<file path="src/rtl/reloj_bcd_if.sv">
`default_nettype none
// ============================================================================
//  Module      : reloj_bcd_if
//  Description : Control, load handshake and time outputs of the BCD
//                real-time clock. The alarm signals are present only when
//                RELOJ_ALARM_EN is defined.
//  Revision    : 1.0  initial release
// ============================================================================
interface reloj_bcd_if;
    logic       run;
    logic       set_valid;
    logic       set_ready;
    logic [7:0] set_hh;
    logic [7:0] set_mm;
    logic [7:0] set_ss;
    logic       set_err;
    logic [7:0] hh;
    logic [7:0] mm;
    logic [7:0] ss;
    logic       pm;
    logic       sec_pulse;
`ifdef RELOJ_ALARM_EN
    logic       al_wr;
    logic [7:0] al_hh;
    logic [7:0] al_mm;
    logic       al_ack;
    logic       alarm;
`endif

    // Controller side: drives run and load requests, observes the time
    modport master (
        output run, set_valid, set_hh, set_mm, set_ss,
`ifdef RELOJ_ALARM_EN
        output al_wr, al_hh, al_mm, al_ack,
        input  alarm,
`endif
        input  set_ready, set_err, hh, mm, ss, pm, sec_pulse
    );

    // Clock side
    modport slave (
        input  run, set_valid, set_hh, set_mm, set_ss,
`ifdef RELOJ_ALARM_EN
        input  al_wr, al_hh, al_mm, al_ack,
        output alarm,
`endif
        output set_ready, set_err, hh, mm, ss, pm, sec_pulse
    );
endinterface
`default_nettype wire

</file>
<file path="src/rtl/reloj_bcd.sv">
`default_nettype none
// ============================================================================
//  Module      : reloj_bcd
//  Description : BCD time-of-day clock with a DIV-cycle second prescaler,
//                24-hour or 12-hour (with pm flag) display, validated time
//                load over a valid/ready handshake.
//                Optional alarm comparator enabled by macro RELOJ_ALARM_EN.
//  Revision    : 1.0  initial release
// ============================================================================
module reloj_bcd #(
    parameter int DIV    = 50000000,
    parameter int MODE24 = 1
) (
    input  wire         clk,
    input  wire         rst,
    reloj_bcd_if.slave  bus
);

    localparam int              c_PW     = $clog2(DIV);
    localparam logic [c_PW-1:0] c_PMAX   = c_PW'(DIV - 1);
    localparam logic [c_PW-1:0] c_PONE   = c_PW'(1);
    // Midnight: 00 in 24-hour display, 12 AM in 12-hour display
    localparam logic [7:0]      c_HH_RST = (MODE24 != 0) ? 8'h00 : 8'h12;

    // ------------------------------------------------------------------
    // BCD helpers
    // ------------------------------------------------------------------
    function automatic logic [7:0] f_inc_bcd(input logic [7:0] v);
        logic [7:0] r;
        if (v[3:0] == 4'd9) begin
            r = {v[7:4] + 4'd1, 4'h0};
        end else begin
            r = {v[7:4], v[3:0] + 4'd1};
        end
        return r;
    endfunction

    function automatic logic [7:0] f_inc_ms(input logic [7:0] v);
        return (v == 8'h59) ? 8'h00 : f_inc_bcd(v);
    endfunction

    function automatic logic f_ms_ok(input logic [7:0] v);
        return (v[7:4] <= 4'd5) && (v[3:0] <= 4'd9);
    endfunction

    // ------------------------------------------------------------------
    // State
    // ------------------------------------------------------------------
    logic [c_PW-1:0] r_presc;
    logic [7:0]      r_hh;
    logic [7:0]      r_mm;
    logic [7:0]      r_ss;
    logic            r_pm;
    logic            r_ready;
    logic            r_err;
    logic            r_sec;

    // ------------------------------------------------------------------
    // Combinational
    // ------------------------------------------------------------------
    logic [7:0] w_ld_hh;
    logic       w_ld_pm;
    logic       w_hh_ok;
    logic       w_ok;
    logic       w_acc;
    logic       w_load;
    logic       w_bad;
    logic       w_tick;

    logic       w_ss_wrap;
    logic       w_mm_wrap;
    logic [7:0] w_adv_hh;
    logic [7:0] w_adv_mm;
    logic [7:0] w_adv_ss;
    logic       w_adv_pm;

    logic       w_upd;
    logic [7:0] w_nxt_hh;
    logic [7:0] w_nxt_mm;
    logic [7:0] w_nxt_ss;
    logic       w_nxt_pm;

    // Decode and range-check the load request; bit 7 of set_hh is the pm
    // flag in 12-hour mode and is discarded in 24-hour mode
    always_comb begin
        w_ld_hh = {1'b0, bus.set_hh[6:0]};
        w_ld_pm = 1'b0;
        w_hh_ok = 1'b0;
        if (MODE24 != 0) begin
            w_hh_ok = ((w_ld_hh[7:4] <= 4'd1) && (w_ld_hh[3:0] <= 4'd9)) ||
                      ((w_ld_hh[7:4] == 4'd2) && (w_ld_hh[3:0] <= 4'd3));
        end else begin
            w_ld_pm = bus.set_hh[7];
            w_hh_ok = ((w_ld_hh[7:4] == 4'd0) && (w_ld_hh[3:0] >= 4'd1) &&
                       (w_ld_hh[3:0] <= 4'd9)) ||
                      ((w_ld_hh[7:4] == 4'd1) && (w_ld_hh[3:0] <= 4'd2));
        end
        w_ok = w_hh_ok && f_ms_ok(bus.set_mm) && f_ms_ok(bus.set_ss);
    end

    // A valid accepted load wins over a coincident tick, which is dropped
    assign w_acc  = bus.set_valid && r_ready;
    assign w_load = w_acc && w_ok;
    assign w_bad  = w_acc && !w_ok;
    assign w_tick = bus.run && (r_presc == c_PMAX);

    // One-second advance with the full seconds/minutes/hours carry chain
    always_comb begin
        w_ss_wrap = (r_ss == 8'h59);
        w_mm_wrap = w_ss_wrap && (r_mm == 8'h59);
        w_adv_ss  = f_inc_ms(r_ss);
        w_adv_mm  = w_ss_wrap ? f_inc_ms(r_mm) : r_mm;
        w_adv_hh  = r_hh;
        w_adv_pm  = r_pm;
        if (w_mm_wrap) begin
            if (MODE24 != 0) begin
                w_adv_hh = (r_hh == 8'h23) ? 8'h00 : f_inc_bcd(r_hh);
            end else if (r_hh == 8'h12) begin
                // 12 -> 01 stays in the same half of the day
                w_adv_hh = 8'h01;
            end else begin
                w_adv_hh = f_inc_bcd(r_hh);
                // 11 -> 12 crosses noon or midnight
                if (r_hh == 8'h11) begin
                    w_adv_pm = ~r_pm;
                end
            end
        end
    end

    // Select the value the time registers take on this edge
    always_comb begin
        w_upd    = w_load || w_tick;
        w_nxt_hh = r_hh;
        w_nxt_mm = r_mm;
        w_nxt_ss = r_ss;
        w_nxt_pm = r_pm;
        if (w_load) begin
            w_nxt_hh = w_ld_hh;
            w_nxt_mm = bus.set_mm;
            w_nxt_ss = bus.set_ss;
            w_nxt_pm = w_ld_pm;
        end else if (w_tick) begin
            w_nxt_hh = w_adv_hh;
            w_nxt_mm = w_adv_mm;
            w_nxt_ss = w_adv_ss;
            w_nxt_pm = w_adv_pm;
        end
    end

    // ------------------------------------------------------------------
    // Sequential
    // ------------------------------------------------------------------
    // Second prescaler: frozen while run is low, restarted by a load
    always_ff @(posedge clk or negedge rst) begin
        if (!rst) begin
            r_presc <= '0;
        end else if (w_load) begin
            r_presc <= '0;
        end else if (bus.run) begin
            r_presc <= w_tick ? '0 : (r_presc + c_PONE);
        end
    end

    // Time-of-day registers
    always_ff @(posedge clk or negedge rst) begin
        if (!rst) begin
            r_hh <= c_HH_RST;
            r_mm <= 8'h00;
            r_ss <= 8'h00;
            r_pm <= 1'b0;
        end else if (w_upd) begin
            r_hh <= w_nxt_hh;
            r_mm <= w_nxt_mm;
            r_ss <= w_nxt_ss;
            r_pm <= w_nxt_pm;
        end
    end

    // Handshake status and one-cycle event pulses
    always_ff @(posedge clk or negedge rst) begin
        if (!rst) begin
            r_ready <= 1'b1;
            r_err   <= 1'b0;
            r_sec   <= 1'b0;
        end else begin
            r_ready <= !w_load;
            r_err   <= w_bad;
            r_sec   <= w_tick && !w_load;
        end
    end

    assign bus.set_ready = r_ready;
    assign bus.set_err   = r_err;
    assign bus.hh        = r_hh;
    assign bus.mm        = r_mm;
    assign bus.ss        = r_ss;
    assign bus.pm        = r_pm;
    assign bus.sec_pulse = r_sec;

`ifdef RELOJ_ALARM_EN
    // ------------------------------------------------------------------
    // Alarm: time stored in set_hh encoding, compared against the value
    // the time registers take whenever they change
    // ------------------------------------------------------------------
    logic [7:0] r_al_hh;
    logic [7:0] r_al_mm;
    logic       r_alarm;
    logic       w_al_hit;

    assign w_al_hit = w_upd && (w_nxt_ss == 8'h00) && (w_nxt_mm == r_al_mm) &&
                      ({w_nxt_pm, w_nxt_hh[6:0]} == r_al_hh);

    // Alarm time latch and sticky alarm flag; ack/write beat a new hit
    always_ff @(posedge clk or negedge rst) begin
        if (!rst) begin
            r_al_hh <= c_HH_RST;
            r_al_mm <= 8'h00;
            r_alarm <= 1'b0;
        end else begin
            if (bus.al_wr) begin
                r_al_hh <= (MODE24 != 0) ? {1'b0, bus.al_hh[6:0]} : bus.al_hh;
                r_al_mm <= bus.al_mm;
            end
            if (bus.al_ack || bus.al_wr) begin
                r_alarm <= 1'b0;
            end else if (w_al_hit) begin
                r_alarm <= 1'b1;
            end
        end
    end

    assign bus.alarm = r_alarm;
`endif

endmodule
`default_nettype wire

</file>
<file path="src/flat_wrapper.sv">
// flat-port wrapper written by rule: the top's interface ports become plain ports
module reloj_bcd_flat 
#(
    parameter int DIV    = 50000000,
    parameter int MODE24 = 1
)
  (clk, rst, bus_run, bus_set_valid, bus_set_hh, bus_set_mm, bus_set_ss, bus_set_ready, bus_set_err, bus_hh, bus_mm, bus_ss, bus_pm, bus_sec_pulse);
  reloj_bcd_if bus_i ();
  input  wire clk;
  input  wire rst;
  input wire logic [$bits(bus_i.run)-1:0] bus_run;
  input wire logic [$bits(bus_i.set_valid)-1:0] bus_set_valid;
  input wire logic [$bits(bus_i.set_hh)-1:0] bus_set_hh;
  input wire logic [$bits(bus_i.set_mm)-1:0] bus_set_mm;
  input wire logic [$bits(bus_i.set_ss)-1:0] bus_set_ss;
  output wire logic [$bits(bus_i.set_ready)-1:0] bus_set_ready;
  output wire logic [$bits(bus_i.set_err)-1:0] bus_set_err;
  output wire logic [$bits(bus_i.hh)-1:0] bus_hh;
  output wire logic [$bits(bus_i.mm)-1:0] bus_mm;
  output wire logic [$bits(bus_i.ss)-1:0] bus_ss;
  output wire logic [$bits(bus_i.pm)-1:0] bus_pm;
  output wire logic [$bits(bus_i.sec_pulse)-1:0] bus_sec_pulse;
  assign bus_i.run = bus_run;
  assign bus_i.set_valid = bus_set_valid;
  assign bus_i.set_hh = bus_set_hh;
  assign bus_i.set_mm = bus_set_mm;
  assign bus_i.set_ss = bus_set_ss;
  assign bus_set_ready = bus_i.set_ready;
  assign bus_set_err = bus_i.set_err;
  assign bus_hh = bus_i.hh;
  assign bus_mm = bus_i.mm;
  assign bus_ss = bus_i.ss;
  assign bus_pm = bus_i.pm;
  assign bus_sec_pulse = bus_i.sec_pulse;
  reloj_bcd #(.DIV(DIV), .MODE24(MODE24)) u_core (.clk(clk), .rst(rst), .bus(bus_i));
endmodule
</file>
<file path="config.mk">
export PLATFORM = asap7
export DESIGN_NAME = reloj_bcd_flat
export DESIGN_NICKNAME = d
export VERILOG_FILES = /design/src/rtl/reloj_bcd_if.sv /design/src/rtl/reloj_bcd.sv /design/src/flat_wrapper.sv
export SDC_FILE = /design/constraint.sdc
export NUM_CORES = 1
export LEC_CHECK = 0
export BUFFER_PORTS_ARGS = -buffer_cell BUFx4_ASAP7_75t_R
export CAP_MARGIN = 20
export CORE_AREA = 1 1 12.4 12.6
export CORNER = TC
export CTS_BUF_LIST = BUFx2_ASAP7_75t_R BUFx4_ASAP7_75t_R BUFx8_ASAP7_75t_R
export DETAILED_ROUTE_END_ITERATION = 8
export DIE_AREA = 0 0 13.4 13.6
export PLACE_DENSITY_LB_ADDON = 0.15
export SLEW_MARGIN = 20
export SYNTH_ARGS = -nofsm -noshare
export SYNTH_HDL_FRONTEND = slang
export SYNTH_SLANG_ARGS = --single-unit
</file>
<file path="constraint.sdc">
# times in ps, capacitances in fF
create_clock -name clk -period 338 [get_ports clk]
set_input_delay 50.7 -clock clk [delete_from_list [all_inputs] [get_ports clk]]
set_output_delay 50.7 -clock clk [all_outputs]
set_load 3 [all_outputs]
</file>
==> impl_results.md, run 1 <==
* Status: finished with violations
* Failing checks: negative setup slack
* Vias per cell at 6.855
* Fin. Hold Viols at 0
* Setup WS post-layout at -17.71 ps
* Critical path class: reg -> reg
* Final Core Density at between 50% and 60%
* Crit-path max FO at 6
* Design area at 66.56 um^2
* Worst-skew pair later-pin latency at 60 ps
* Starting DRT DRC Count at 66
* Ratio of cells with drive above 1 in the final layout at between 30% and 40%
* Rel. slew slack at 55.60%
* Gpl congestion at ~0.54
* Reg2Reg Depth at 8
* Die width at approximately 13 um
* Int Pwr at approximately 390 uW
* Clk slew on worst S/H paths at about 29 ps
* Critical Path AT at roughly 400 ps
* Net Sw Frac at between 30% and 40%
* Detailed Routing Iterations Pass 1 at 4
* Mapped Area at about 51 um^2
* Synth cell count leaders: DFFASRHQNx1 (53), INVx1 (52), AND2x2 (29)
* #FFs+latches synth at 53
* Dpl hpwl at 906.7 um
* Largest net degree at the start of global routing at 54
* Area leader, netlist: DFFASRHQNx1
* Wire per inst at around 2.0 um
* Top-area cell type share of the netlist area at about 39%
* I/O pin total at 56
* Pre-CTS WS at -25.41 ps
* CTS Buf Count at 5
* Min cycle time layout at ~360 ps
* Max-cap violations at 0
* H-tree depth at 2
* I/O Buffers at 53
* Root buffer cell: BUFx4
* Slew Limit Fails at 0
* Seq pwr share at between 30 and 40%
* Crit end category: flip-flop
* DRC Markers at 0
* Async set-reset flop share out of synthesis at 100.0%
* Nets at roughly 560
* Gate power share at 43.9%
* Synth unique cells at 31
* Hold Worst Slack at 4.971 ps
* Initial Util at about two fifths
* Die Y at ~14 um
* Clock power share at between 15 and 20%
* CTS max path bufs at 2
* Fmax at 2.811 GHz
* Syn. warnings at 1
* Period utilisation layout at 105.2%
* Static leakage power at about 52 nW
* First-pass GRT wire length at roughly 1.9 mm
* Dpl cell area at between 60 and 70 um^2
* Total track usage at 8.393%
* Gr ovfl total at 0
* Antenna Nets Post-Route at 0
* Layout fillers at 700
* Post-Route WL at about 1.2 mm
* HP Class: in -> async
* CTS tree: built
* Worst reg2reg startpoint: u_core.r_presc[5]
* Core area at between 100 and 150 um^2
* Via count at about 4,200
* Syn Inst Count at between 300 and 400
* Least-Margin Pin Slew at around 140 ps
* Die area at about 180 um^2
* Setup Viol. Count Final at 22
* Final Skew at slightly below 4 ps
* Dominant cells by area after synthesis: DFFASRHQNx1 (39%), XNOR2x2 (5.3%), OR4x1 (5.2%)
* Critical path startpoint: u_core.r_presc[5]
* Critical Path RT at about 380 ps
* Net switching power at approximately 210 uW
* Pwr per Cell Area at 8933 nW/um^2
* Vias in the first global route at 3,923
* Peak supply drop at between 2000 and 2500 uV
* Type of origin of the critical path: flip-flop
* # clock sinks at 53
* Post-synthesis sequential area ratio at between 30 and 40%
* RSZ-0062 raised after global routing: yes
* Row count at 42
* Mean Syn Cell Area at ~0.14 um^2
* Ant diodes at 0
* Most used DFF post-synth: DFFASRHQNx1
* Synthesis-to-finish area growth at 30.58%
* Count leader, synth: DFFASRHQNx1
==> cell type report <==
type | instances | area (um^2) | share of cell area (%)
Tie cell | 54 | 2.362 | 3.549
Sequential cell | 53 | 20.09 | 30.19
Inverter | 52 | 2.274 | 3.417
Clock inverter | 1 | 0.07290 | 0.1095
Clock buffer | 7 | 0.7582 | 1.139
Tap cell | 84 | 2.449 | 3.680
Multi-Input combinational cell | 254 | 27.43 | 41.20
Timing Repair Buffer | 114 | 11.12 | 16.71
==> routing by layer <==
layer  vias up  wire length (um)  global-route usage [%]  share of wire, %
M5           0                43                   2.589               3.5
M2        2370               480                   19.60                39
M3         235               597                   16.78                49
M4          43                95                   1.978               7.8
M1        1595                 -                       -                 -
M7           -                 0                       0                 0
M6           0                 0                       0                 0
==> through the flow <==
| step | instances | setup TNS, ps | power, mW |
|---|---|---|---|
| 2_1_floorplan | 428 | -401.0 | 0.3986 |
| 6_report | 619 | -216.9 | 0.5946 |
| 3_3_place_gp | 602 | -178.8 | 0.4882 |
| 3_5_place_dp | 602 | -214.5 | 0.4899 |
| 4_1_cts | 617 | -138.6 | 0.5974 |
| 5_1_grt | 619 | -426.2 | 0.6165 |
==> placed cells by master (no fill, tap or decap) <==
master / instances
BUFx4: 58
BUFx3: 54
DFFASRHQNx1: 53
TIEHIx1: 53
INVx1: 52
AND2x2: 29
OR3x1: 27
OR4x1: 26
AO21x1: 22
AND3x1: 17
XNOR2x2: 17
AND4x1: 15
OR5x1: 14
OAI21x1: 14
OA211x2: 10
AOI21x1: 8
OA21x2: 7
NOR2x1: 7
NOR3x1: 7
NAND2x1: 7
XOR2x2: 7
OR2x2: 6
BUFx6f: 6
AND5x1: 4
AOI211x1: 3
OA22x2: 2
AO222x2: 1
OA31x2: 1
AO22x1: 1
NOR2x2: 1
XNOR2x1: 1
TIELOx1: 1
BUFx2: 1
BUFx8: 1
INVx3: 1
BUFx4f: 1
==> state kept, by name, summed over array words and instances (netlist names) <==
name / count
u_core.bus.hh: 8
u_core.bus.set_err: 1
u_core.bus.ss: 8
u_core.bus.mm: 8
u_core.r_presc: 26
u_core.bus.set_ready: 1
u_core.bus.sec_pulse: 1
==> worst max-delay path, cell delays in order, from the launching register on <==
cell         delay (ps)
DFFASRHQNx1          67
OR3x1                40
OR5x1                52
OR5x1                55
BUFx6f               29
BUFx3                22
OR4x1                39
OAI21x1              10
OA22x2               23
==> kinds of logic after synthesis <==
kind of cell	synth area share, %
buffers and inverters	6.722
AOI/OAI and AO/OA	15.13
DFF	39.42
other	0.1716
and+or+nand+nor	30.66
xor gates and xnor gates	7.895
==> power groups by stage <==
stage / Clock [mW] / Sequential (mW) / Combinational [mW]
2_1_floorplan: 0 / 0.245 / 0.154
3_3_place_gp: 0 / 0.238 / 0.251
3_5_place_dp: 0 / 0.237 / 0.253
4_1_cts: 0.103 / 0.232 / 0.262
5_1_grt: 0.108 / 0.236 / 0.273
6_report: 0.100 / 0.233 / 0.261
==> repair_timing <==
item,4_1_cts,5_1_grt
setup buffers,5,3
hold buffers,0,0
cloned,2,0
setup endpoints to repair,19,31
resized for setup,6,4
pin swaps,20,12
==> path summary, 6_finish.rpt <==
| kind | endpoint | slack (ps) |
|---|---|---|
| min | u_core.r_presc[13] | 5 |
| min reg2reg | u_core.r_presc[19] | 73 |
| max | u_core.bus.mm[3] | -18 |
| max reg2reg | u_core.bus.mm[3] | -18 |
| min in group clk | u_core.bus.set_err | 11 |
| max in group asynchronous | u_core.bus.set_ready | 257 |
Note: power is estimated with default switching activity, not from simulation.
==> run 2, diff against run 1 <==
--- a/config.mk
+++ b/config.mk
@@ -12,7 +12,6 @@
 export CTS_BUF_LIST = BUFx2_ASAP7_75t_R BUFx4_ASAP7_75t_R BUFx8_ASAP7_75t_R
 export DETAILED_ROUTE_END_ITERATION = 8
 export DIE_AREA = 0 0 13.4 13.6
-export PLACE_DENSITY_LB_ADDON = 0.15
 export SLEW_MARGIN = 20
 export SYNTH_ARGS = -nofsm -noshare
 export SYNTH_HDL_FRONTEND = slang
==> run 2 against run 1 <==
  * Sequential share of layout area down 0.32 points
  * Maximum frequency down 0.78%
  * Sequential power about the same
  * Flip-flop and latch count unchanged
  * Setup slack worse by 2.8 ps
  * Design area up 1.1%
  * Critical path type unchanged
  * Critical path depth unchanged
  * Count of clock-buffer cells in the layout unchanged
  * Utilization up 0.56 points
  * Largest cell class unchanged
  * Die area unchanged
  * First-iteration DRC count up 76%
  * The flow still finishes with violations (negative setup slack)
  * Combinational power up 3%
==> impl_results.md, run 2 (synthesized netlist as in run 1, its figures left out) <==
* Fin. Hold Viols at 0 (unchanged)
* Vias in the first global route at 3,992 (was 3,923)
* Fmax at 2.789 GHz (was 2.811 GHz)
* First-pass GRT wire length at 1.924 mm (was 1.929 mm)
* Status: finished with violations (unchanged)
* Clock power share at 16.9% (about the same)
* Least-Margin Pin Slew at 139.4 ps (was 142.1 ps)
* Slew Limit Fails at 0 (unchanged)
* Min cycle time layout at 358.5 ps (was 355.7 ps)
* Critical Path AT at 403 ps (was 400 ps)
* I/O pin total at 56 (unchanged)
* Commonest non-fill, non-tap cell in the layout: BUFx3 (was BUFx4)
* Gate power share at 44.8% (was 43.9%)
* Critical path class: reg -> reg (unchanged)
* I/O Buffers at 53 (unchanged)
* Reg2Reg Depth at 8 (unchanged)
* Most frequent cells in the layout: BUFx3 (61), BUFx4 (58), DFFASRHQNx1 (53), TIEHIx1 (53), INVx1 (52) (was BUFx4 (58), BUFx3 (54), DFFASRHQNx1 (53), TIEHIx1 (53), INVx1 (52))
* H-tree depth at 2 (unchanged)
* Crit-path max FO at 5 (was 6)
* Net Sw Frac at 34.98% (was 35.08%)
* Gr ovfl total at 0 (unchanged)
* Ratio of cells with drive above 1 in the final layout at 38.93% (was 37.94%)
* Initial Util at 39.64% (unchanged)
* Most flop-heavy register: u_core.r_presc (unchanged)
* Gpl congestion at 0.5383 (was 0.5361)
* Largest net degree at the start of global routing at 54 (unchanged)
* Ant diodes at 0 (unchanged)
* Detailed Routing Iterations Pass 1 at 3 (was 4)
* Post-Route WL at 1.206 mm (was 1.218 mm)
* Max-cap violations at 0 (unchanged)
* Synthesis-to-finish area growth at 31.98% (was 30.58%)
* Final Skew at 3.996 ps (was 3.860 ps)
* Period utilisation layout at 106.1% (was 105.2%)
* Root buffer cell: BUFx4 (unchanged)
* Pre-CTS WS at -22.00 ps (was -25.41 ps)
* Seq pwr share at 38.3% (was 39.2%)
* CTS Buf Count at 5 (unchanged)
* Die area at 182.2 um^2 (unchanged)
* Rel. slew slack at 56.43% (was 55.60%)
* Int Pwr at 389.3 uW (was 385.9 uW)
* Crit end category: flip-flop (unchanged)
* Row count at 42 (unchanged)
* Max reg flops at 26 (unchanged)
* Critical path startpoint: u_core.r_presc[4] (was u_core.r_presc[5])
* Wire per inst at 1.927 um (was 1.968 um)
* Setup Viol. Count Final at 20 (was 22)
* Nets at 569 (was 562)
* Vias per cell at 6.791 (was 6.855)
* # clock sinks at 53 (unchanged)
* Setup WS post-layout at -20.50 ps (was -17.71 ps)
* Starting DRT DRC Count at 116 (was 66)
* FF-to-FF End: u_core.bus.ss[2] (was u_core.bus.mm[3])
* Static leakage power at 53.91 nW (was 52.35 nW)
* Pwr per Cell Area at 8903 nW/um^2 (was 8933 nW/um^2)
* Core area at 128.6 um^2 (unchanged)
* Net switching power at 209.5 uW (was 208.6 uW)
* Worst-skew pair later-pin latency at 61 ps (was 60 ps)
* Type of origin of the critical path: flip-flop (unchanged)
* Clk slew on worst S/H paths at 30 ps (was 29 ps)
* Critical Path RT at 382 ps (about the same)
* CTS max path bufs at 2 (unchanged)
* RSZ-0062 raised after global routing: yes (unchanged)
* Die Y at 13.60 um (unchanged)
* DRC Markers at 0 (unchanged)
* Final Core Density at 52.31% (was 51.76%)
* Worst reg2reg startpoint: u_core.r_presc[4] (was u_core.r_presc[5])
* Antenna Nets Post-Route at 0 (unchanged)
* Worst R2R Setup Slack at -21 ps (was -18 ps)
* HP Class: in -> async (unchanged)
* Failing checks: negative setup slack (unchanged)
* Peak supply drop at 2491 uV (was 2487 uV)
* Dpl hpwl at 909 um (was 906.7 um)
* CTS tree: built (unchanged)
* Via count at 4,251 (was 4,243)
* Die width at 13.40 um (unchanged)
* Total track usage at 8.289% (was 8.393%)
## run 2: changes by cell type in the layout (fill, tap and decap cells not counted), sizes merged
cell,change
BUF,+7
## run 2: worst max-delay path: stages, from the launching register on
cell,delay (ps)
DFFASRHQNx1,67
OR3x1,37
OR5x1,52
OR5x1,57
BUFx6f,31
BUFx6f,20
OR3x1,29
XNOR2x2,29
AO21x1,18
## run 2: final cells by class
class	count	area [um^2]
clock buffer	7	0.7582
clock inverter	1	0.07290
fill	721	61.32
inverter	52	2.274
multi-input combinational	254	27.50
sequential	53	20.09
tap	84	2.449
tie	54	2.362
timing repair buffer	121	11.77
## run 2: power by group through the flow
stage | Sequential, mW | Combinational [mW] | Clock (mW)
3_5_place_dp | 0.234 | 0.265 | 0
3_3_place_gp | 0.234 | 0.263 | 0
4_1_cts | 0.230 | 0.265 | 0.104
6_report | 0.230 | 0.268 | 0.101
5_1_grt | 0.232 | 0.279 | 0.110
2_1_floorplan | 0.245 | 0.154 | 0
## run 2: worst max-delay path by stage
stage,to,slack [ps],cells past startpoint
floorplan,u_core.bus.hh[1],-31,7
global placement,u_core.bus.hh[1],-18,7
detailed placement,u_core.bus.hh[1],-22,7
CTS,u_core.bus.ss[5],-17,8
global route,u_core.bus.ss[5],-25,8
finish,u_core.bus.ss[2],-21,8
## run 2: timing repair
| action | CTS | global route |
|---|---|---|
| gates resized for setup | 5 | 4 |
| hold buffers | 0 | 0 |
| setup endpoints to repair | 19 | 24 |
| cloned | 2 | 0 |
| pin swaps | 13 | 3 |
| setup buffers | 3 | 3 |
## run 2: routing by layer
| metal | share of wire (%) | global-route usage [%] | vias up | wire, um |
|---|---|---|---|---|
| M4 | 6.9 | 2.044 | 46 | 83 |
| M5 | 3.3 | 1.982 | 0 | 40 |
| M2 | 39 | 18.76 | 2371 | 465 |
| M1 | - | - | 1608 | - |
| M6 | 0 | 0 | 0 | 0 |
| M7 | 0 | 0 | - | 0 |
| M3 | 51 | 17.42 | 226 | 617 |
## run 2: per-stage QoR
stage          TNS, ps  hold slack, ps  area, um^2  total power [mW]  std cells
2_1_floorplan   -401.0           24.03       53.29            0.3986        428
3_3_place_gp    -122.8           77.32       65.44            0.4968        610
3_5_place_dp    -183.8           74.40       65.44            0.4989        610
4_1_cts         -217.6           8.901       66.82            0.5988        623
5_1_grt         -369.7           6.077       67.27            0.6216        626
6_report        -257.0           8.379       67.27            0.5989        626
